## config.mk

```make
export PLATFORM = asap7
export DESIGN_NAME = stage_fetch_flat
export DESIGN_NICKNAME = d
export VERILOG_FILES = /design/src/rtl/stage_fetch_if.sv /design/src/rtl/stage_fetch.sv /design/src/flat_wrapper.sv
export SDC_FILE = /design/constraint.sdc
export NUM_CORES = 1
export LEC_CHECK = 0
export BUFFER_PORTS_ARGS = -buffer_cell BUFx2_ASAP7_75t_R
export CELL_PAD_IN_SITES_DETAIL_PLACEMENT = 1
export CELL_PAD_IN_SITES_GLOBAL_PLACEMENT = 1
export CORE_MARGIN = 2
export CORE_UTILIZATION = 35
export CORNER = BC
export DETAILED_ROUTE_END_ITERATION = 7
export GPL_TIMING_DRIVEN = 1
export PLACE_DENSITY_LB_ADDON = 0.1
export SETUP_SLACK_MARGIN = 10.0
export SYNTH_ARGS = -nofsm -noshare
export SYNTH_HDL_FRONTEND = slang
export SYNTH_SLANG_ARGS = --single-unit
```

## constraint.sdc

```tcl
# times in ps, capacitances in fF
create_clock -name clk -period 302 [get_ports clk]
set_input_delay 60.4 -clock clk [delete_from_list [all_inputs] [get_ports clk]]
set_output_delay 60.4 -clock clk [all_outputs]
set_load 0.5 [all_outputs]
```

## src/rtl/stage_fetch_if.sv

```systemverilog
// Instruction-memory channel: valid/ready fetch requests, in-order variable-latency responses.
interface stage_fetch_if;
  logic        imem_req_valid;
  logic        imem_req_ready;
  logic [31:0] imem_req_addr;
  logic        imem_rsp_valid;
  logic [31:0] imem_rsp_data;

  modport master (
    output imem_req_valid,
    output imem_req_addr,
    input  imem_req_ready,
    input  imem_rsp_valid,
    input  imem_rsp_data
  );

  modport slave (
    input  imem_req_valid,
    input  imem_req_addr,
    output imem_req_ready,
    output imem_rsp_valid,
    output imem_rsp_data
  );
endinterface

```

## src/rtl/stage_fetch.sv

```systemverilog
// RV32I fetch stage: credit-limited sequential fetch, response FIFO, registered output (2 edges rsp->instr).
// Stall freezes the output register and FIFO head while fetching continues within credit; redirect flushes.
module stage_fetch #(
  parameter logic [31:0] RESET_ADDR = 32'h0000_0000,
  parameter int          FIFO_DEPTH = 2,
  parameter logic [31:0] NOP_INSTR  = 32'h0000_0013
) (
  input  logic          clk,
  input  logic          rst,
  input  logic          stall,
  input  logic          redirect,
  input  logic [31:0]   redirect_addr,
  stage_fetch_if.master imem,
  output logic [31:0]   instr,
  output logic [31:0]   fetch_instr_addr,
  output logic [31:0]   fetch_instr_addr_plus,
  output logic          fetch_valid
);
  localparam int          CW      = $clog2(FIFO_DEPTH + 1);
  localparam int          AW      = $clog2(FIFO_DEPTH);
  localparam logic [CW:0] DEPTH_W = (CW + 1)'(FIFO_DEPTH);
  localparam logic [CW-1:0] ONE_C = CW'(1);
  localparam logic [AW-1:0] ONE_P = AW'(1);

  logic [31:0]   pc;
  logic [CW-1:0] outstanding;
  logic [CW-1:0] discard;
  logic [CW-1:0] fifo_count;
  logic [AW-1:0] fifo_wr;
  logic [AW-1:0] fifo_rd;
  logic [AW-1:0] aq_wr;
  logic [AW-1:0] aq_rd;
  logic [31:0]   fifo_instr [FIFO_DEPTH];
  logic [31:0]   fifo_addr  [FIFO_DEPTH];
  logic [31:0]   aq_addr    [FIFO_DEPTH];

  logic          credit_ok;
  logic          accept;
  logic          rsp_take;
  logic          rsp_drop;
  logic          rsp_keep;
  logic          fifo_pop;
  logic [CW-1:0] rsp_dec;

  // Credit covers both in-flight requests and buffered instructions, so the FIFO can never overflow.
  assign credit_ok           = ({1'b0, outstanding} + {1'b0, fifo_count}) < DEPTH_W;
  assign imem.imem_req_valid = !rst && !redirect && credit_ok;
  assign imem.imem_req_addr  = pc;

  assign accept   = imem.imem_req_valid && imem.imem_req_ready;
  assign rsp_take = imem.imem_rsp_valid && (outstanding != '0);
  assign rsp_drop = rsp_take && (discard != '0);
  assign rsp_keep = rsp_take && (discard == '0);
  assign fifo_pop = !stall && (fifo_count != '0);
  assign rsp_dec  = CW'(rsp_take);

  always_ff @(posedge clk) begin
    if (rst) begin
      pc                    <= RESET_ADDR;
      outstanding           <= '0;
      discard               <= '0;
      fifo_count            <= '0;
      fifo_wr               <= '0;
      fifo_rd               <= '0;
      aq_wr                 <= '0;
      aq_rd                 <= '0;
      instr                 <= NOP_INSTR;
      fetch_instr_addr      <= '0;
      fetch_instr_addr_plus <= '0;
      fetch_valid           <= 1'b0;
    end else if (redirect) begin
      // Everything still in flight belongs to the old path, including a response landing now.
      pc          <= redirect_addr;
      outstanding <= outstanding - rsp_dec;
      discard     <= outstanding - rsp_dec;
      fifo_count  <= '0;
      fifo_wr     <= '0;
      fifo_rd     <= '0;
      aq_wr       <= '0;
      aq_rd       <= '0;
      instr       <= NOP_INSTR;
      fetch_valid <= 1'b0;
    end else begin
      if (accept) begin
        pc             <= pc + 32'd4;
        aq_addr[aq_wr] <= pc;
        aq_wr          <= aq_wr + ONE_P;
      end
      outstanding <= outstanding + CW'(accept) - rsp_dec;
      if (rsp_drop) begin
        discard <= discard - ONE_C;
      end
      if (rsp_keep) begin
        fifo_instr[fifo_wr] <= imem.imem_rsp_data;
        fifo_addr[fifo_wr]  <= aq_addr[aq_rd];
        fifo_wr             <= fifo_wr + ONE_P;
        aq_rd               <= aq_rd + ONE_P;
      end
      if (!stall) begin
        if (fifo_count != '0) begin
          instr                 <= fifo_instr[fifo_rd];
          fetch_instr_addr      <= fifo_addr[fifo_rd];
          fetch_instr_addr_plus <= fifo_addr[fifo_rd] + 32'd4;
          fetch_valid           <= 1'b1;
          fifo_rd               <= fifo_rd + ONE_P;
        end else begin
          instr       <= NOP_INSTR;
          fetch_valid <= 1'b0;
        end
      end
      fifo_count <= fifo_count + CW'(rsp_keep) - CW'(fifo_pop);
    end
  end

  a_rsp_with_nothing_outstanding: assert property (@(posedge clk) disable iff (rst)
    !(imem.imem_rsp_valid && (outstanding == '0)));
  a_credit_bound: assert property (@(posedge clk) disable iff (rst)
    (({1'b0, outstanding} + {1'b0, fifo_count}) <= DEPTH_W));
  a_discard_bound: assert property (@(posedge clk) disable iff (rst)
    (discard <= outstanding));
endmodule
```

## src/flat_wrapper.sv

```systemverilog
// flat-port wrapper written by rule: the top's interface ports become plain ports
module stage_fetch_flat 
#(
  parameter logic [31:0] RESET_ADDR = 32'h0000_0000,
  parameter int          FIFO_DEPTH = 2,
  parameter logic [31:0] NOP_INSTR  = 32'h0000_0013
)
  (clk, rst, stall, redirect, redirect_addr, instr, fetch_instr_addr, fetch_instr_addr_plus, fetch_valid, imem_imem_req_valid, imem_imem_req_addr, imem_imem_req_ready, imem_imem_rsp_valid, imem_imem_rsp_data);
  stage_fetch_if imem_i ();
  input  logic clk;
  input  logic rst;
  input  logic stall;
  input  logic redirect;
  input  logic [31:0] redirect_addr;
  output logic [31:0] instr;
  output logic [31:0] fetch_instr_addr;
  output logic [31:0] fetch_instr_addr_plus;
  output logic fetch_valid;
  output wire logic [$bits(imem_i.imem_req_valid)-1:0] imem_imem_req_valid;
  output wire logic [$bits(imem_i.imem_req_addr)-1:0] imem_imem_req_addr;
  input wire logic [$bits(imem_i.imem_req_ready)-1:0] imem_imem_req_ready;
  input wire logic [$bits(imem_i.imem_rsp_valid)-1:0] imem_imem_rsp_valid;
  input wire logic [$bits(imem_i.imem_rsp_data)-1:0] imem_imem_rsp_data;
  assign imem_imem_req_valid = imem_i.imem_req_valid;
  assign imem_imem_req_addr = imem_i.imem_req_addr;
  assign imem_i.imem_req_ready = imem_imem_req_ready;
  assign imem_i.imem_rsp_valid = imem_imem_rsp_valid;
  assign imem_i.imem_rsp_data = imem_imem_rsp_data;
  stage_fetch #(.RESET_ADDR(RESET_ADDR), .FIFO_DEPTH(FIFO_DEPTH), .NOP_INSTR(NOP_INSTR)) u_core (.clk(clk), .rst(rst), .stall(stall), .redirect(redirect), .redirect_addr(redirect_addr), .imem(imem_i), .instr(instr), .fetch_instr_addr(fetch_instr_addr), .fetch_instr_addr_plus(fetch_instr_addr_plus), .fetch_valid(fetch_valid));
endmodule
```

==> reports/results.tsv <==
metric	value	unit
status	finished clean	
Crit Path Max Fanout	24	
Clk Latency, worst-skew pair	71	ps
drt wl/cell	2.56	um
depth of the worst hold-timing path	2	
Worst-path clk slew	14	ps
die width	29.1	um
vias per cell	7.28	
Cells after Synth	1737	
min-delay src	imem_imem_rsp_data[20]	
period utilization	88.0	%
maximum vdd drop	0.00489	V
static leakage	162	nW
pre-CTS WS	32.9	ps
Max Cap Violations	0	
largest family of logic cells by synthesized area	compound AO/OA/AOI/OAI gates	
slew of the pin with the lowest slew margin	129	ps
M2 Routed Length	2530	um
total track usage	7.37	%
Placement Rows	92	
via count	15300	
Final Max Tran Viols	0	
GR Overflow Total	0	
Post-synth top flop	DFFHQNx1	
CTS HTree Levels	1	
top cells by area, synth	DFFHQNx1 44%, AO21x1 7.6%, OA21x2 6.6%, NOR2x1 6.5%, NAND2x1 6.3%	
post-route minimum period	266	ps
post-route clock skew	7.80	ps
CTS sink count	331	
adder-cell area share of the yosys netlist	0	%
post-synthesis sequential area ratio	43.6	%
CP required	368	ps
core area	622	um^2
DRC violations left	0	
Fmax	3.76	GHz
flops & latches, synth	331	
number of post-CTS setup repair buffers	0	
clk root buf	BUFx8	
Final Util	39.7	%
WL final	5370	um
Setup CP Type	flip-flop to flip-flop	
share of layout cells above drive strength 1	33.9	%
antenna-violating nets left	0	
Simple-Gate Fraction of Synth Area	23.1	%
Hold Violations, Final	0	
area grow syn2layout	11.7	%
ys async rst share	0	%
Compound-Gate Fraction of Synth Area	23.5	%
hpwl dp	3850	um
worst path setup slack after routing	36.3	ps
crit path capture type	flip-flop	
total power	4.31	mW
M3 WL post-DR	2340	um
PD cells	17500	mW/mm^2
die height	29.1	um
Clock Tree Buf Depth	3	
worst flop-to-flop path endpoint	u_core.fetch_instr_addr_plus[25]$_SDFFE_PP0P_	
CTS resizes	0	
synth warn	1	
CTS tree	done	
synthesized area per cell	0.127	um^2
final setup vio count	0	
final setup TNS	0	ps
initial detailed-routing violation count	258	
slew margin rel.	59.8	%
CTS Hold Buffers Added	14	
highest routed layer	M5	
Critical Path AT	331	ps
Post-synth top cells	331 x DFFHQNx1, 192 x AO21x1, 178 x INVx1, 165 x NOR2x1, 160 x NAND2x1	
Buffers on Ports	199	
leading area contributor after synthesis	DFFHQNx1	
Cell Area, Synth	221	um^2
vias in the first global route	14200	
syn nets	1807	
startpoint types	flip-flop	
M4 wire length	351	um
worst r2r path cells	7	
Hold EP	u_core.fifo_instr[1][20]$_DFFE_PP_	
Worst Hold Class	input pin to flip-flop	
TritonCTS Buffers	20	
nets	1968	
GPL Wtd Cong	0.528	
Ports	200	
Die ar.	849	um^2
diode count	0	
most common cell in the synthesized netlist	DFFHQNx1	
total of fill cells in the finished design	3773	
Yosys top cell area share	43.6	%
xor/xnor share of the synthesized area	2.03	%
largest net degree at the start of global routing	57	
first-pass GRT wire length	8180	um
drt pass-1 iters	4	
count of cell types in the netlist	32	
Initial Utilization	35.5	%
Reg2Reg Setup Slack	36	ps
RSZ-0062 raised after global routing	no	
-- layout make-up --
cell class                 instances  area [um^2]  share of cell area [%]
tap                              184         5.37                    2.17
inverter                         178         7.81                    3.16
clock inverter                     5        0.671                   0.271
clock buffer                      30         7.77                    3.15
sequential                       331         96.5                    39.1
timing repair buffer             265         21.0                    8.50
multi-input combinational       1102          108                    43.7
-- per-stage QoR --
| stage | hold WS, ps | instances | area (um^2) |
|---|---|---|---|
| after global routing | 0.282 | 2095 | 247 |
| after floorplan | 39.0 | 1737 | 221 |
| final | 5.62 | 2095 | 247 |
| after CTS | 0.140 | 2091 | 247 |
| after detailed placement | 40.6 | 2042 | 237 |
| after global placement | 40.7 | 2042 | 237 |
-- metal layers --
layer | vias to the layer above | GRT usage, %
M1 | 6099 | -
M2 | 8508 | 18.8
M3 | 522 | 13.5
M4 | 129 | 2.08
M5 | 0 | 1.51
M6 | 0 | 0
M7 | - | 0
-- report_power, final --
| group | internal (mW) | total (mW) | switching [mW] | leakage [nW] |
|---|---|---|---|---|
| Combinational | 0.492 | 0.887 | 0.395 | 104 |
| Clock | 0.727 | 1.35 | 0.622 | 8.03 |
| Sequential | 1.94 | 2.08 | 0.140 | 49.7 |
-- cells by family (layout without fill, tap and decap cells) --
family	count (synthesis)	in the layout
AO/OA/AOI/OAI	503	503
XOR/XNOR	28	28
buffers and inverters	304	478
flip-flops	331	331
AND/OR/NAND/NOR	571	571
-- state kept, by name, summed over array words and instances (netlist names), named ones only --
signal	count
u_core.aq_addr	64
u_core.fetch_instr_addr_plus	32
u_core.fetch_valid	1
u_core.fifo_addr	64
u_core.outstanding	2
u_core.fetch_instr_addr	30
u_core.instr	32
u_core.imem.imem_req_addr	32
u_core.fifo_rd	1
u_core.discard	2
u_core.aq_rd	1
u_core.fifo_count	2
u_core.aq_wr	1
u_core.fifo_instr	64
u_core.fifo_wr	1
-- cell usage in the layout, fill, tap and decap left out, types with 3 or more instances in the layout --
cell type | synthesis | routed
DFFHQNx1 | 331 | 329
BUFx2 | 121 | 218
AO21x1 | 192 | 192
INVx1 | 178 | 176
NOR2x1 | 165 | 165
NAND2x1 | 160 | 159
OA21x2 | 144 | 144
AND2x2 | 89 | 89
OR3x1 | 54 | 54
OA211x2 | 53 | 53
AO32x1 | 45 | 45
AOI21x1 | 37 | 37
AND3x1 | 36 | 34
BUFx3 | 4 | 31
XNOR2x2 | 24 | 24
OR2x2 | 21 | 21
OR4x1 | 18 | 18
BUFx16f | 0 | 18
BUFx6f | 1 | 17
AND4x1 | 12 | 12
OAI21x1 | 10 | 10
OR5x1 | 7 | 7
AO22x1 | 7 | 7
AOI211x1 | 6 | 6
OA31x2 | 5 | 5
AND5x1 | 4 | 4
XOR2x2 | 4 | 4
BUFx12 | 0 | 4
BUFx4f | 0 | 4
BUFx8 | 0 | 3
INVx3 | 0 | 3
-- critical path, stage by stage, from the launching register on --
cell and delay (ps):
DFFHQNx2 49, BUFx6f 23, NOR2x1 12, AO32x1 31
AND4x1 52, NAND2x1 33, OR4x1 31, OA211x2 26
-- worst max-delay path by stage --
stage | start | endpoint | slack [ps] | cells past startpoint
3_5_place_dp | flip-flop | u_core.fetch_instr_addr_plus[27]$_SDFFE_PP0P_ | 33 | 7
4_1_cts | flip-flop | u_core.fetch_instr_addr_plus[30]$_SDFFE_PP0P_ | 39 | 7
3_3_place_gp | flip-flop | u_core.fetch_instr_addr_plus[30]$_SDFFE_PP0P_ | 37 | 7
5_1_grt | flip-flop | u_core.fetch_instr_addr_plus[30]$_SDFFE_PP0P_ | 26 | 7
2_1_floorplan | u_core.imem.imem_req_addr[2]$_SDFFE_PP0P_ | u_core.imem.imem_req_addr[31]$_SDFFE_PP0P_ | 62 | 7
6_report | flip-flop | u_core.fetch_instr_addr_plus[25]$_SDFFE_PP0P_ | 36 | 7
(Power assumes the default switching activity.)
